## config.mk

```make
export PLATFORM = asap7
export DESIGN_NAME = soqpsk_carrier_loop
export DESIGN_NICKNAME = d
export VERILOG_FILES = /design/src/rtl/soqpsk_pkg.sv /design/src/rtl/soqpsk_lock_det.sv /design/src/rtl/soqpsk_carrier_loop.sv
export SDC_FILE = /design/constraint.sdc
export NUM_CORES = 1
export LEC_CHECK = 0
export ABC_AREA = 0
export BUFFER_PORTS_ARGS = -buffer_cell BUFx2_ASAP7_75t_R
export CORE_MARGIN = 2
export CORE_UTILIZATION = 24
export CORNER = BC
export DETAILED_ROUTE_END_ITERATION = 8
export PLACE_DENSITY_LB_ADDON = 0.12
export SLEW_MARGIN = 20
export SYNTH_ARGS = -nofsm -noshare
export SYNTH_HDL_FRONTEND = slang
export SYNTH_SLANG_ARGS = --single-unit
```

## constraint.sdc

```tcl
# times in ps, capacitances in fF
create_clock -name clk -period 700 [get_ports clk]
set_clock_uncertainty 20 [all_clocks]
set_input_delay 105 -clock clk [delete_from_list [all_inputs] [get_ports clk]]
set_output_delay 105 -clock clk [all_outputs]
set_load 2 [all_outputs]
```

## src/rtl/soqpsk_pkg.sv

```systemverilog
// Shared widths, types and saturating arithmetic helpers for the SOQPSK carrier loop.
// Latency: none (combinational helpers only).
// Backpressure: none.
package soqpsk_pkg;
    localparam int ROT_BITS  = 10;
    localparam int ACC_BITS  = 32;
    localparam int OUT_BITS  = 16;
    localparam int LOCK_BITS = 8;
    localparam int MAX_SHIFT = ACC_BITS - ROT_BITS;

    typedef logic signed [ROT_BITS-1:0] err_t;
    typedef logic signed [ACC_BITS-1:0] acc_t;
    // One guard bit so a two-operand sum can never wrap before saturation.
    typedef logic signed [ACC_BITS:0]   sum_t;
    typedef logic signed [OUT_BITS-1:0] out_t;

    typedef struct packed {
        logic hit;
        acc_t val;
    } clamp_t;

    // Sign-extend an error word to accumulator width and shift it left; the
    // exponent is capped so the largest error still fits without overflow.
    function automatic acc_t shift_err(input err_t e, input logic [4:0] sh);
        logic [4:0] s;
        s = (sh > 5'(MAX_SHIFT)) ? 5'(MAX_SHIFT) : sh;
        return acc_t'(e) <<< s;
    endfunction

    // a+b at ACC_BITS+1, saturated to the signed range of 'width' bits.
    function automatic sum_t sat_add(input acc_t a, input acc_t b, input int width);
        sum_t s;
        sum_t hi;
        sum_t lo;
        s  = sum_t'(a) + sum_t'(b);
        hi = (sum_t'(1) <<< (width - 1)) - sum_t'(1);
        lo = -hi - sum_t'(1);
        if (s > hi) begin
            return hi;
        end
        if (s < lo) begin
            return lo;
        end
        return s;
    endfunction

    // Symmetric clamp to [-lim, +lim]; hit reports that the clamp engaged.
    function automatic clamp_t clamp_sym(input sum_t x, input logic [ACC_BITS-2:0] lim);
        clamp_t r;
        sum_t   l;
        l     = sum_t'({2'b00, lim});
        r.hit = 1'b1;
        if (x > l) begin
            r.val = acc_t'(l);
        end else if (x < -l) begin
            r.val = acc_t'(-l);
        end else begin
            r.hit = 1'b0;
            r.val = acc_t'(x);
        end
        return r;
    endfunction

    function automatic out_t acc_msbs(input acc_t v);
        return v[ACC_BITS-1 -: OUT_BITS];
    endfunction
endpackage

```

## src/rtl/soqpsk_lock_det.sv

```systemverilog
// Lock detector: |phase error| vs threshold drives an up-1/down-2 counter with hysteresis.
// Latency: lock updates on the clock edge that samples err_vld.
// Backpressure: none; accepts an error on every cycle err_vld is high.
// Ports: err_vld/phase_err sample strobe and word, thresh in-band limit,
//        clear synchronous zeroing (loop open), lock output.
module soqpsk_lock_det
    import soqpsk_pkg::*;
(
    input  logic                clk,
    input  logic                resetN,
    input  logic                err_vld,
    input  logic                clear,
    input  err_t                phase_err,
    input  logic [ROT_BITS-2:0] thresh,
    output logic                lock
);
    logic [LOCK_BITS-1:0] cnt_q, cnt_d;
    logic                 lock_q, lock_d;
    logic signed [ROT_BITS:0] err_ext;
    logic        [ROT_BITS:0] mag;
    logic                     in_band;

    always_comb begin
        // One extra bit so that the most negative error has a representable magnitude.
        err_ext = {phase_err[ROT_BITS-1], phase_err};
        mag     = err_ext[ROT_BITS] ? $unsigned(-err_ext) : $unsigned(err_ext);
        in_band = (mag < {2'b00, thresh});
        cnt_d   = cnt_q;
        lock_d  = lock_q;
        if (clear) begin
            cnt_d  = '0;
            lock_d = 1'b0;
        end else if (err_vld) begin
            if (in_band) begin
                cnt_d = (cnt_q == '1) ? cnt_q : cnt_q + 1'b1;
            end else begin
                cnt_d = (cnt_q < LOCK_BITS'(2)) ? '0 : cnt_q - LOCK_BITS'(2);
            end
            // Hysteresis: only the extremes change the lock state.
            if (cnt_d == '1) begin
                lock_d = 1'b1;
            end else if (cnt_d == '0) begin
                lock_d = 1'b0;
            end
        end
    end

    always_ff @(posedge clk or negedge resetN) begin
        if (!resetN) begin
            cnt_q  <= '0;
            lock_q <= 1'b0;
        end else begin
            cnt_q  <= cnt_d;
            lock_q <= lock_d;
        end
    end

    assign lock = lock_q;
endmodule

```

## src/rtl/soqpsk_carrier_loop.sv

```systemverilog
// Second-order carrier loop filter: lead/lag PI path to NCO, deviation integrator, lock detect.
// Latency: errEn at cycle n gives freqOut/devEst/outValid at n+3; lockDetect at n+1.
// Backpressure: none; errEn may be high every cycle, one outValid pulse per errEn.
// Ports: errEn/phaseError/devError trellis errors; loopEnable, clearAcc controls;
//        leadExp/lagExp/devExp gains; limit lag clamp; lockThresh lock band;
//        freqOut/devEst/outValid results; limitFlag sticky clamp hit; lockDetect.
module soqpsk_carrier_loop
    import soqpsk_pkg::*;
(
    input  logic                clk,
    input  logic                resetN,
    input  logic                errEn,
    input  err_t                phaseError,
    input  err_t                devError,
    input  logic                loopEnable,
    input  logic                clearAcc,
    input  logic [4:0]          leadExp,
    input  logic [4:0]          lagExp,
    input  logic [4:0]          devExp,
    input  logic [ACC_BITS-2:0] limit,
    input  logic [ROT_BITS-2:0] lockThresh,
    output out_t                freqOut,
    output out_t                devEst,
    output logic                outValid,
    output logic                limitFlag,
    output logic                lockDetect
);
    acc_t       lead_term_q, lead_term_d;
    acc_t       lag_term_q,  lag_term_d;
    acc_t       dev_term_q,  dev_term_d;
    acc_t       lead_dly_q,  lead_dly_d;
    acc_t       lag_acc_q,   lag_acc_d;
    acc_t       dev_acc_q,   dev_acc_d;
    out_t       freq_q,      freq_d;
    out_t       dev_est_q,   dev_est_d;
    logic [2:0] vld_q,       vld_d;
    logic       limit_flag_q, limit_flag_d;
    clamp_t     lag_clamp;

    always_comb begin
        vld_d        = {vld_q[1:0], errEn & loopEnable};
        lead_term_d  = lead_term_q;
        lag_term_d   = lag_term_q;
        dev_term_d   = dev_term_q;
        lead_dly_d   = lead_dly_q;
        lag_acc_d    = lag_acc_q;
        dev_acc_d    = dev_acc_q;
        limit_flag_d = limit_flag_q;
        freq_d       = freq_q;
        dev_est_d    = dev_est_q;
        lag_clamp    = clamp_sym(sum_t'(lag_acc_q) + sum_t'(lag_term_q), limit);

        // Stage 1: scale the error words.
        if (errEn) begin
            lead_term_d = shift_err(phaseError, leadExp);
            lag_term_d  = shift_err(phaseError, lagExp);
            dev_term_d  = shift_err(devError, devExp);
        end

        // Stage 2: integrate. The lead term is delayed one stage so it pairs
        // with the lag value that includes the same sample.
        if (vld_q[0]) begin
            lead_dly_d = lead_term_q;
            lag_acc_d  = lag_clamp.val;
            dev_acc_d  = acc_t'(sat_add(dev_acc_q, dev_term_q, ACC_BITS));
            if (lag_clamp.hit) begin
                limit_flag_d = 1'b1;
            end
        end
        // Clear beats a same-cycle accumulate and any clamp it would have flagged.
        if (clearAcc) begin
            lag_acc_d    = '0;
            limit_flag_d = 1'b0;
        end

        // Stage 3: proportional + integral sum to the NCO.
        if (vld_q[1]) begin
            freq_d    = acc_msbs(acc_t'(sat_add(lag_acc_q, lead_dly_q, ACC_BITS)));
            dev_est_d = acc_msbs(dev_acc_q);
        end

        // Open loop: drop in-flight samples and restart from zero state.
        if (!loopEnable) begin
            vld_d        = '0;
            lag_acc_d    = '0;
            dev_acc_d    = '0;
            limit_flag_d = 1'b0;
            freq_d       = '0;
            dev_est_d    = '0;
        end
    end

    always_ff @(posedge clk or negedge resetN) begin
        if (!resetN) begin
            lead_term_q  <= '0;
            lag_term_q   <= '0;
            dev_term_q   <= '0;
            lead_dly_q   <= '0;
            lag_acc_q    <= '0;
            dev_acc_q    <= '0;
            freq_q       <= '0;
            dev_est_q    <= '0;
            vld_q        <= '0;
            limit_flag_q <= 1'b0;
        end else begin
            lead_term_q  <= lead_term_d;
            lag_term_q   <= lag_term_d;
            dev_term_q   <= dev_term_d;
            lead_dly_q   <= lead_dly_d;
            lag_acc_q    <= lag_acc_d;
            dev_acc_q    <= dev_acc_d;
            freq_q       <= freq_d;
            dev_est_q    <= dev_est_d;
            vld_q        <= vld_d;
            limit_flag_q <= limit_flag_d;
        end
    end

    soqpsk_lock_det u_lock_det (
        .clk       (clk),
        .resetN    (resetN),
        .err_vld   (errEn & loopEnable),
        .clear     (~loopEnable),
        .phase_err (phaseError),
        .thresh    (lockThresh),
        .lock      (lockDetect)
    );

    assign freqOut   = freq_q;
    assign devEst    = dev_est_q;
    assign outValid  = vld_q[2];
    assign limitFlag = limit_flag_q;
endmodule

```

==> results by group, run 1 <==
Status
  – Status: complete, no violations

Detailed routing
  – Post-route DRC violation count: 0
  – DRT iter0 DRCs: 661
  – Routed Antenna Nets: 0
  – Routed length per instance: 3.061 um
  – Via count: around 26,000
  – Via-per-instance ratio: 7.972
  – Final wirelength: 9803 um
  – Drt pass-1 iters: 4

Timing
  – Fin crit period: 675.6 ps
  – Unrepaired setup endpoints after global routing: false
  – Final TNS setup: 0 ps
  – Final Hold Violating Endpoints: 0
  – Fin. max-slew vios: 0
  – Rel. slew slack: approximately 28%
  – Hold Slack: around 16 ps
  – Max Freq: 1.480 GHz
  – # setup viols final: 0
  – Worst-margin pin slew: between 200 and 250 ps
  – Final setup margin: 24.38 ps
  – Crit share post-route: 96.52%

Synthesis
  – Synth top area share: 26.62%
  – Adder-Cell Fraction of Synth Area: approximately 3.2%
  – Synth area leaders: DFFASRHQNx1 (27%), XNOR2x2 (7.1%), OA21x2 (5.0%), NAND2x1 (4.8%), AO21x1 (4.6%)
  – Fraction of the mapped netlist area in compound gates: around 31%
  – Avg Cell Area, Syn: 0.1285 sq um
  – Ys flop type: DFFASRHQNx1
  – Yosys warning count: 1
  – Netlist cell types: 45
  – #FFs+latches synth: 236
  – Post-synthesis sequential area ratio: 26.62%
  – Synthesized area: 336.1 sq um
  – Xor/xnor cell area share of the yosys netlist: between 10% and 20%
  – Async S/R FF share, synth: 100.0%
  – Largest family of logic cells by synthesized area: compound AO/OA/AOI/OAI gates
  – Post-synthesis simple-gate area fraction: 21.42%
  – Synth Instances: 2,616
  – Post-synth top area cell: DFFASRHQNx1

Floorplanning
  – Row count: around 140
  – I/O pin count: roughly 120
  – Die Y: 41.42 um
  – Die Area: 1716 sq um
  – Core Region: 1392 sq um
  – Die width: 41.42 um
  – Initial Utilization: 24.14%

Global route
  – M2 usage: 17.44%
  – Most used routing layer: M2
  – M4 Use GR: 1.573%
  – Number of global-route vias before repair: 22,470
  – M3 usage: 12.12%
  – First-pass GRT wire length: between 10,000 and 15,000 um
  – Grt total ovfl: 0
  – Total track usage: 6.583%
  – Pin count of the biggest net entering global routing: 74

Power and ir drop
  – Worst IR Drop VDD: 1889 uV
  – Net Switching: 0.8520 mW
  – Sw Ratio: a little over 40%
  – Logic gate share of total power: ~51%
  – Clock share of power: 21.4%
  – Flop pwr share: 27.8%
  – Leakage dissipation: 207.2 nW
  – Cell-internal power: 1.219 mW
  – Power Dens Cells: 5720 nW/um^2

Clock network
  – Post-CTS Setup Repair Bufs: 0
  – CTS root buf: BUFx8
  – Skew-Pair Late Insertion Delay: around 73 ps
  – CTS tree: built
  – Reg clk slew, reported paths: 14 ps
  – Num Clock Sinks: between 200 and 250
  – H-tree depth: 1
  – Total CTS buffers: 17
  – Hold_buf cts: 0
  – Cts repair resizes: 0
  – Max Root-Sink Buffers: 3

Final layout
  – Layout Area Growth over Synthesis: 7.743%
  – Share of cells above drive strength 1: 37.14%
  – Fill count: 6,316
  – Net count, final: 2,934
  – Inserted Diodes: 0
  – Util after Layout: roughly a quarter

Critical path
  – Cell repeated most along the worst path: MAJx2
  – FF-to-FF path depth: 24
  – Reg-to-reg setup timing slack: 24 ps
  – Family with the most delay on the worst path: adder cells
  – Worst path bufs/invs: 3
  – Slowest stage delay, CP: 47 ps
  – Kind of end point of the critical path: flip-flop
  – Crit path to: dev_acc_q[4]
  – Critical Path AT: 709 ps
  – Slowest cell on crit path: DFFASRHQNx1
  – FF-to-FF End: dev_acc_q[4]
  – Worst path depth: 24
  – CP startpoint: dev_acc_q[0]
  – FF-to-FF Start: dev_acc_q[0]
  – CP startpoint kind: flip-flop
  – Crit path kind: reg2reg
  – Worst EP required: 734 ps
  – Max FO, Critical Path: 40
  – CP Cell Sequence: OR2x2, FAx1, INVx1, FAx1, INVx1, MAJx2, MAJx2, OA211x2, OR5x1, OA211x2, OR3x1, AO31x2, OA31x2, OA211x2, MAJx2, MAJx2, MAJx2, MAJx2, FAx1, AO21x1, NAND2x1, BUFx6f, AO21x1, AOI22x1

Place
  – GPL Wtd Cong: ~0.57
  – Pre-CTS setup slack: 37.42 ps
  – I/O Buffers: 114
  – DPL Wire Length: 7687 um

Flow run
  – Max-cap viol count: 0

Min path
  – Hold Path Class: reg2reg
  – Hold Path Origin: lead_term_q[10]
synth_stat cells, drive strengths merged (5+ instances only):
library cell / n
AND2: 152
AND3: 59
AND4: 49
AND5: 10
AO21: 176
AO211: 13
AO22: 15
AO221: 80
AO32: 36
AOI21: 75
AOI211: 21
AOI22: 21
AOI221: 6
BUF: 189
DFFASRHQN: 236
FA: 7
INV: 241
MAJ: 71
NAND2: 185
NAND3: 10
NOR2: 106
NOR3: 5
OA21: 164
OA211: 112
OA22: 13
OA222: 7
OA31: 8
OAI21: 48
OAI22: 60
OR2: 95
OR3: 71
OR4: 34
OR5: 12
XNOR2: 148
XOR2: 70
registers in the layout (all words and copies together), names as in the netlist, 3 cells and up:
register          cells
dev_acc_q            32
devEst               16
u_lock_det.cnt_q      8
vld_q                 3
lead_dly_q           32
dev_term_q           32
lag_term_q           31
freqOut              16
lead_term_q          32
lag_acc_q            32
routing by layer:
metal / wire [um] / vias up
M2: 4608 / 14920
M3: 4346 / 1031
M4: 645 / 88
M5: 203 / 0
M1: - / 9496
M7: 0 / -
M6: 0 / 0
cell usage in the layout (no fill, tap or decap), types with 69 or more instances in the layout:
master | netlist | routed
NOR2x1 | 106 | 106
AO221x1 | 80 | 80
OA211x2 | 112 | 112
AO21x1 | 176 | 176
OA21x2 | 164 | 164
TIEHIx1 | 1 | 236
OR3x1 | 69 | 69
AOI21x1 | 75 | 75
XNOR2x2 | 148 | 148
BUFx2 | 182 | 113
INVx1 | 241 | 241
OR2x2 | 94 | 94
MAJx2 | 71 | 71
DFFASRHQNx1 | 236 | 236
XOR2x2 | 70 | 70
AND2x2 | 152 | 152
NAND2x1 | 185 | 185
logic make-up (layout without fill, tap and decap cells):
kind of cell             after synthesis  count (layout)
AO/OA/AOI/OAI                        865             865
XOR/XNOR                             218             218
adder cells (fa/ha/maj)               78              78
buffers and inverters                430             436
flip-flops                           236             236
other                                  1             236
AND/OR/NAND/NOR                      788             788
how the worst min path moves through the flow:
stage,endpoint,cells after the start
3_5_place_dp,lead_term_q[13],1
4_1_cts,lead_dly_q[10],1
6_report,lead_dly_q[10],1
3_3_place_gp,lead_term_q[9],1
2_1_floorplan,lead_term_q[6],1
5_1_grt,lead_dly_q[12],1
final cells by class:
class / instances / area (sq um) / share of cell area (%)
clock buffers: 18 / 5.088 / 1.405
clock inverters: 11 / 1.648 / 0.4549
inverters: 241 / 10.54 / 2.911
multi-input cells: 1949 / 221.9 / 61.27
flip-flops and latches: 236 / 89.46 / 24.70
well taps: 346 / 10.09 / 2.786
tie cells: 236 / 10.32 / 2.850
repair buffers: 166 / 13.09 / 3.615
power by group through the flow:
stage          combinational, mW  clock [mW]  sequential [mW]
5_1_grt                     1.10       0.470            0.583
4_1_cts                     1.06       0.455            0.577
2_1_floorplan              0.977           0            0.536
3_5_place_dp                1.05           0            0.586
6_report                    1.05       0.443            0.575
3_3_place_gp                1.05           0            0.585
per-stage QoR:
step	cells	cell area (sq um)	power, mW
3_5_place_dp	3174	355.4	1.640
6_report	3203	362.1	2.071
2_1_floorplan	2851	346.4	1.513
4_1_cts	3203	362.1	2.089
3_3_place_gp	3174	355.4	1.636
5_1_grt	3203	362.1	2.155
worst reg2reg max path, delay by kind of cell (launching register included):
kind	cells	stage delay, ps
buffers and inverters	3	47
flip-flops	1	47
adder cells (fa/ha/maj)	9	213
AO/OA/AOI/OAI	8	236
AND/OR/NAND/NOR	4	96
(Power assumes the default switching activity.)
==> inputs of run 2 (changes only) <==
- clock period: 700 -> 669 ps (I/O delays scaled with it)
==> run 2 against run 1 <==
Against the previous run: combinational power grew 5%; via count grew 1.2%; non-clock buffer count shrank 2; sequential power grew 5.7%; die area is the same; global-route usage is essentially flat; final area grew 0.16%; hold slack gained 1.3 ps; largest cell class unchanged; first-iteration DRC count grew 20%; count of clock-buffer cells in the layout grew 1; power grew 5.0%; cell count is essentially flat.
==> results by group, run 2 (synthesized netlist as in run 1, its figures left out) <==
Floorplanning
  – Die width: 41.42 um (unchanged)
  – Die Area: 1716 sq um (unchanged)
  – Row count: 138 (unchanged)
  – I/O pin count: 115 (unchanged)
  – Core Region: 1392 sq um (unchanged)
  – Initial Utilization: 24.14% (unchanged)
  – Die Y: 41.42 um (unchanged)

Flow run
  – Max-cap viol count: 0 (unchanged)

Final layout
  – Most frequent cells in the layout: INVx1 (241), DFFASRHQNx1 (236), TIEHIx1 (236) (unchanged)
  – Share of cells above drive strength 1: 37.11% (was 37.14%)
  – Net count, final: 2,932 (was 2,934)
  – Design area: 362.7 sq um (was 362.1 sq um)
  – Finished Layout Cells: 3,202 (was 3,203)
  – Most common cell after layout, fill and taps aside: INVx1 (unchanged)
  – Fill count: 6,301 (was 6,316)
  – Flip-flop and latch area: 89.46 sq um (unchanged)
  – Inserted Diodes: 0 (unchanged)
  – Layout Area Growth over Synthesis: 7.916% (was 7.743%)
  – Area of the multi-input gates: 221.9 sq um (unchanged)

Critical path
  – CP startpoint kind: flip-flop (unchanged)
  – CP Cell Sequence: OR2x2, FAx1, INVx1, FAx1, INVx1, MAJx2, MAJx2, OA211x2, OR5x1, OA211x2, OR3x1, AO31x2, OA31x2, OA211x2, MAJx2, MAJx2, MAJx2, MAJx2, FAx1, AO21x1, NAND2x1, BUFx3, AO21x1, AOI22x1 (was OR2x2, FAx1, INVx1, FAx1, INVx1, MAJx2, MAJx2, OA211x2, OR5x1, OA211x2, OR3x1, AO31x2, OA31x2, OA211x2, MAJx2, MAJx2, MAJx2, MAJx2, FAx1, AO21x1, NAND2x1, BUFx6f, AO21x1, AOI22x1)
  – Kind of end point of the critical path: flip-flop (unchanged)
  – Worst EP required: 705 ps (was 734 ps)
  – Max FO, Critical Path: 21 (was 40)
  – Critical Path AT: 675 ps (was 709 ps)
  – Slowest stage delay, CP: 45 ps (was 47 ps)
  – Cell repeated most along the worst path: MAJx2 (unchanged)
  – Crit path kind: reg2reg (unchanged)
  – Family with the most delay on the worst path: adder cells (unchanged)
  – Worst path bufs/invs: 3 (unchanged)
  – Slowest cell on crit path: DFFASRHQNx1 (unchanged)

Timing
  – Fin. max-slew vios: 0 (unchanged)
  – Rel. slew slack: 28.96% (was 28.46%)
  – Fin crit period: 638.8 ps (was 675.6 ps)
  – # setup viols final: 0 (unchanged)
  – Worst-margin pin slew: 227.3 ps (was 228.9 ps)
  – Final TNS setup: 0 ps (unchanged)
  – Max Freq: 1.565 GHz (was 1.480 GHz)
  – Unrepaired setup endpoints after global routing: false (unchanged)
  – Crit share post-route: 95.49% (was 96.52%)
  – Final Hold Violating Endpoints: 0 (unchanged)

Power and ir drop
  – Logic gate share of total power: 50.7% (was 50.8%)
  – Cell-internal power: 1.279 mW (was 1.219 mW)
  – Power consumption: 2.175 mW (was 2.071 mW)
  – Power Dens Cells: 5996 nW/um^2 (was 5720 nW/um^2)
  – Sw Ratio: 41.17% (was 41.13%)
  – Clock share of power: 21.4% (about the same)
  – Worst IR Drop VDD: 2211 uV (was 1889 uV)
  – Flop pwr share: 27.9% (was 27.8%)
  – Leakage dissipation: 207.0 nW (was 207.2 nW)
  – Net Switching: 0.8953 mW (was 0.8520 mW)

Detailed routing
  – Routed length per instance: 3.047 um (was 3.061 um)
  – Via-per-instance ratio: 8.072 (was 7.972)
  – Routed Antenna Nets: 0 (unchanged)
  – DRT iter0 DRCs: 792 (was 661)
  – Post-route DRC violation count: 0 (unchanged)
  – Final wirelength: 9756 um (was 9803 um)
  – Drt pass-1 iters: 6 (was 4)
  – Via count: 25,850 (was 25,530)
  – M3 wire length: 4332 um (was 4346 um)
  – M4 wire length: 640 um (was 645 um)
  – Routed length on M2: 4599 um (was 4608 um)

Min path
  – Hold Path Class: reg2reg (unchanged)

Global route
  – First-pass GRT wire length: 14,050 um (was 14,130 um)
  – Number of global-route vias before repair: 22,620 (was 22,470)
  – Total track usage: 6.537% (was 6.583%)
  – Grt total ovfl: 0 (unchanged)
  – Pin count of the biggest net entering global routing: 102 (was 74)

Clock network
  – H-tree depth: 1 (unchanged)
  – Max Root-Sink Buffers: 3 (unchanged)
  – Skew-Pair Late Insertion Delay: 72 ps (was 73 ps)
  – CTS root buf: BUFx8 (unchanged)
  – Hold_buf cts: 0 (unchanged)
  – CTS tree: built (unchanged)
  – Total CTS buffers: 17 (unchanged)
  – Cts repair resizes: 0 (unchanged)
  – Reg clk slew, reported paths: 14 ps (about the same)
  – Num Clock Sinks: 236 (unchanged)
  – Post-CTS Setup Repair Bufs: 0 (unchanged)

Place
  – Cell count after placement: 3,171 (was 3,174)
  – GPL Wtd Cong: 0.5560 (was 0.5680)
  – I/O Buffers: 114 (unchanged)
  – Cell Area, Placed: 355.2 sq um (was 355.4 sq um)
  – DPL Wire Length: 7699 um (was 7687 um)

Status
  – Status: complete, no violations (unchanged)
## run 2: changes by cell type in the layout (fill, tap and decap cells not counted), sizes merged
cell     delta
CKINVDC     +2
INV         -2
BUF         -1
## run 2: stage by stage
stage                     utilization, %  setup WS, ps  hold slack, ps
after floorplan                        -         58.48           18.69
after global placement             25.51         34.93           20.68
after detailed placement           25.51         37.01           21.08
after CTS                          26.03         33.49           11.97
after global routing               26.05         7.168           16.82
final                              26.05         30.16           17.74
## run 2: layout make-up
type / instances / share of cell area, %
Multi-Input combinational cell: 1949 / 61.17
Sequential cell: 236 / 24.66
Timing Repair Buffer: 164 / 3.642
Inverter: 241 / 2.906
Tie cell: 236 / 2.846
Tap cell: 346 / 2.782
Clock buffer: 19 / 1.423
Clock inverter: 11 / 0.5627
## run 2: worst reg2reg max path, stage by stage (launching register included)
cell	delay [ps]
DFFASRHQNx1	45
OR2x2	22
FAx1	15
INVx1	12
FAx1	27
INVx1	12
MAJx2	22
MAJx2	22
OA211x2	25
OR5x1	35
OA211x2	33
OR3x1	25
AO31x2	19
OA31x2	19
OA211x2	25
MAJx2	21
MAJx2	23
MAJx2	22
MAJx2	21
FAx1	36
AO21x1	25
NAND2x1	19
BUFx3	34
AO21x1	35
AOI22x1	11
## run 2: final timing paths
kind	startpoint	end	slack, ps	cells after the start
min in group asynchronous	resetN	limitFlag	28	1
min reg2reg	lead_term_q[9]	lead_dly_q[9]	18	1
min	lead_term_q[9]	lead_dly_q[9]	18	1
max in group asynchronous	resetN	lead_dly_q[29]	460	2
max	dev_acc_q[0]	dev_acc_q[14]	30	24
max reg2reg	dev_acc_q[0]	dev_acc_q[14]	30	24
## run 2: power groups by stage
stage	registers, mW	logic (mW)	clock network (mW)
global placement	0.618	1.10	0
finish	0.608	1.10	0.465
detailed placement	0.618	1.10	0
CTS	0.610	1.10	0.478
global route	0.616	1.15	0.493
floorplan	0.561	1.02	0
## run 2: per-layer routing
metal  vias up  part of all wire (%)  global-route usage [%]
M7           -                     0                       0
M6           0                     0                       0
M5           0                   1.9                  0.9054
M4         109                   6.6                   1.429
M3        1154                    44                   12.19
M2       15090                    47                   17.36
M1        9494                     -                       -
==> inputs of run 3 (changes only) <==
- clock period: 669 -> 610 ps (I/O delays scaled with it)
==> run 3 against run 2 <==
Against the previous run: setup slack worse by 15 ps; die area unchanged; critical path type unchanged; largest power group unchanged; register-to-register slack worse by 15 ps.
==> results by group, run 3 (synthesized netlist as in run 1, its figures left out) <==
Clock network
  – Num Clock Sinks: 236 (unchanged)
  – Hold_buf cts: 0 (unchanged)
  – Reg clk slew, reported paths: 16 ps (was 14 ps)
  – Total CTS buffers: 16 (was 17)
  – Max Root-Sink Buffers: 3 (unchanged)
  – H-tree depth: 1 (unchanged)
  – CTS tree: built (unchanged)
  – CTS root buf: BUFx8 (unchanged)
  – Skew-Pair Late Insertion Delay: 72 ps (about the same)

Floorplanning
  – Initial Utilization: 24.14% (unchanged)
  – Die Area: 1716 sq um (unchanged)
  – I/O pin count: 115 (unchanged)
  – Row count: 138 (unchanged)
  – Core Region: 1392 sq um (unchanged)
  – Die Y: 41.42 um (unchanged)
  – Die width: 41.42 um (unchanged)

Timing
  – # setup viols final: 0 (unchanged)
  – Final TNS setup: 0 ps (unchanged)
  – Crit share post-route: 97.54% (was 95.49%)
  – Max Freq: 1.681 GHz (was 1.565 GHz)
  – Hold Slack: 9.776 ps (was 17.74 ps)
  – Final Hold Violating Endpoints: 0 (unchanged)
  – Worst-margin pin slew: 217.2 ps (was 227.3 ps)
  – Final setup margin: 15.01 ps (was 30.16 ps)
  – Rel. slew slack: 32.11% (was 28.96%)
  – Fin. max-slew vios: 0 (unchanged)
  – Unrepaired setup endpoints after global routing: true (was false)
  – Fin crit period: 595.0 ps (was 638.8 ps)

Critical path
  – Max FO, Critical Path: 9 (was 21)
  – Cell repeated most along the worst path: MAJx2 (unchanged)
  – Worst EP required: 644 ps (was 705 ps)
  – CP Cell Sequence: OR2x2, FAx1, INVx1, FAx1, INVx1, MAJx2, MAJx2, OA211x2, OR5x1, OA211x2, OR3x1, AO31x2, OA31x2, OA211x2, MAJx2, MAJx2, MAJx2, MAJx2, FAx1, AO21x2, NAND2x2, BUFx6f, AO21x1, AOI22x1 (was OR2x2, FAx1, INVx1, FAx1, INVx1, MAJx2, MAJx2, OA211x2, OR5x1, OA211x2, OR3x1, AO31x2, OA31x2, OA211x2, MAJx2, MAJx2, MAJx2, MAJx2, FAx1, AO21x1, NAND2x1, BUFx3, AO21x1, AOI22x1)
  – Family with the most delay on the worst path: adder cells (unchanged)
  – Kind of end point of the critical path: flip-flop (unchanged)
  – Slowest stage delay, CP: 46 ps (was 45 ps)
  – CP startpoint kind: flip-flop (unchanged)
  – FF-to-FF End: dev_acc_q[23] (was dev_acc_q[14])
  – FF-to-FF path depth: 24 (unchanged)
  – Crit path kind: reg2reg (unchanged)
  – Reg-to-reg setup timing slack: 15 ps (was 30 ps)
  – Slowest cell on crit path: DFFASRHQNx1 (unchanged)
  – FF-to-FF Start: dev_term_q[0] (was dev_acc_q[0])
  – Worst path bufs/invs: 3 (unchanged)
  – Critical Path AT: 629 ps (was 675 ps)

Global route
  – Total track usage: 6.568% (was 6.537%)
  – Pin count of the biggest net entering global routing: 69 (was 102)
  – Grt total ovfl: 0 (unchanged)
  – First-pass GRT wire length: 14,150 um (was 14,050 um)
  – Number of global-route vias before repair: 22,730 (was 22,620)

Final layout
  – Finished Layout Cells: 3,278 (was 3,202)
  – Fill count: 6,339 (was 6,301)
  – Share of cells above drive strength 1: 38.85% (was 37.11%)
  – Most frequent cells in the layout: INVx1 (241), DFFASRHQNx1 (236), TIEHIx1 (236) (unchanged)
  – Most common cell after layout, fill and taps aside: INVx1 (unchanged)
  – Design area: 369.7 sq um (was 362.7 sq um)
  – Net count, final: 3,009 (was 2,932)
  – Inserted Diodes: 0 (unchanged)
  – Layout Area Growth over Synthesis: 10.00% (was 7.916%)

Detailed routing
  – Drt pass-1 iters: 4 (was 6)
  – DRT iter0 DRCs: 721 (was 792)
  – Post-route DRC violation count: 0 (unchanged)
  – Via count: 26,060 (was 25,850)
  – Routed Antenna Nets: 0 (unchanged)
  – Via-per-instance ratio: 7.950 (was 8.072)
  – Routed length per instance: 3.003 um (was 3.047 um)
  – Final wirelength: 9845 um (was 9756 um)

Power and ir drop
  – Worst IR Drop VDD: 2444 uV (was 2211 uV)
  – Leakage dissipation: 215.8 nW (was 207.0 nW)
  – Power Dens Cells: 6598 nW/um^2 (was 5996 nW/um^2)

Place
  – GPL Wtd Cong: 0.5723 (was 0.5560)
  – I/O Buffers: 114 (unchanged)
  – DPL Wire Length: 7877 um (was 7699 um)
  – Pre-CTS setup slack: 4.200 ps (was 37.01 ps)
  – Cell Area, Placed: 360.7 sq um (was 355.2 sq um)
  – Cell count after placement: 3,229 (was 3,171)

Flow run
  – Max-cap viol count: 0 (unchanged)

Status
  – Status: complete, no violations (unchanged)

Min path
  – Hold Path Class: in2async (was reg2reg)
-- run 3: cell types whose count changed in the layout (fill, tap and decap cells not counted), moves of 2 or more --
cell	delta
BUFx6f	+12
NAND2x1	-2
CKINVDCx6p67	-2
BUFx3	+66
BUFx2	-2
BUFx12	+3
NAND2x2	+2
-- run 3: repair_timing --
item | 4_1_cts | 5_1_grt
setup endpoints to repair | 2 | 29
setup buffers | 1 | 18
gates resized for setup | 0 | 10
pin swaps | 3 | 2
gates cloned | 0 | 2
-- run 3: how the worst max path moves through the flow --
stage / from / to / slack (ps) / cells after the start
global route: dev_term_q[0] / dev_acc_q[16] / -7 / 24
floorplan: dev_acc_q[0] / dev_acc_q[13] / 7 / 25
detailed placement: dev_term_q[0] / dev_acc_q[30] / 4 / 23
finish: dev_term_q[0] / dev_acc_q[23] / 15 / 24
global placement: dev_term_q[0] / dev_acc_q[29] / 0.1 / 23
CTS: dev_term_q[0] / dev_acc_q[23] / 2 / 24
-- run 3: where the power goes --
part           switching [mW]  total [mW]  internal [mW]  leakage (nW)
Clock                   0.238       0.518          0.280          6.38
Sequential              0.122       0.656          0.534          26.0
Combinational           0.612        1.27          0.654           183
Total                   0.972        2.44           1.47           216
-- run 3: final cells by class --
cell class	instances	area, sq um	share of cell area, %
clock buffers	21	5.890	1.593
clock inverters	7	0.8748	0.2366
inverters	241	10.54	2.851
multi-input cells	1949	222.0	60.05
flip-flops and latches	236	89.46	24.20
well taps	346	10.09	2.729
tie cells	236	10.32	2.792
repair buffers	242	20.53	5.552
-- run 3: routing by layer --
metal	wire [um]	GRT usage [%]	vias up	part of all wire [%]
M1	-	-	9646	-
M2	4676	17.74	15180	47
M3	4370	12.14	1151	44
M4	647	1.324	87	6.6
M5	150	0.8185	0	1.5
M6	0	0	0	0
M7	0	0	-	0
-- run 3: stage by stage --
step	total power, mW	utilization [%]
6_report	2.439	26.56
5_1_grt	2.535	26.56
4_1_cts	2.430	26.40
3_5_place_dp	1.905	25.90
3_3_place_gp	1.903	25.90
2_1_floorplan	1.737	-
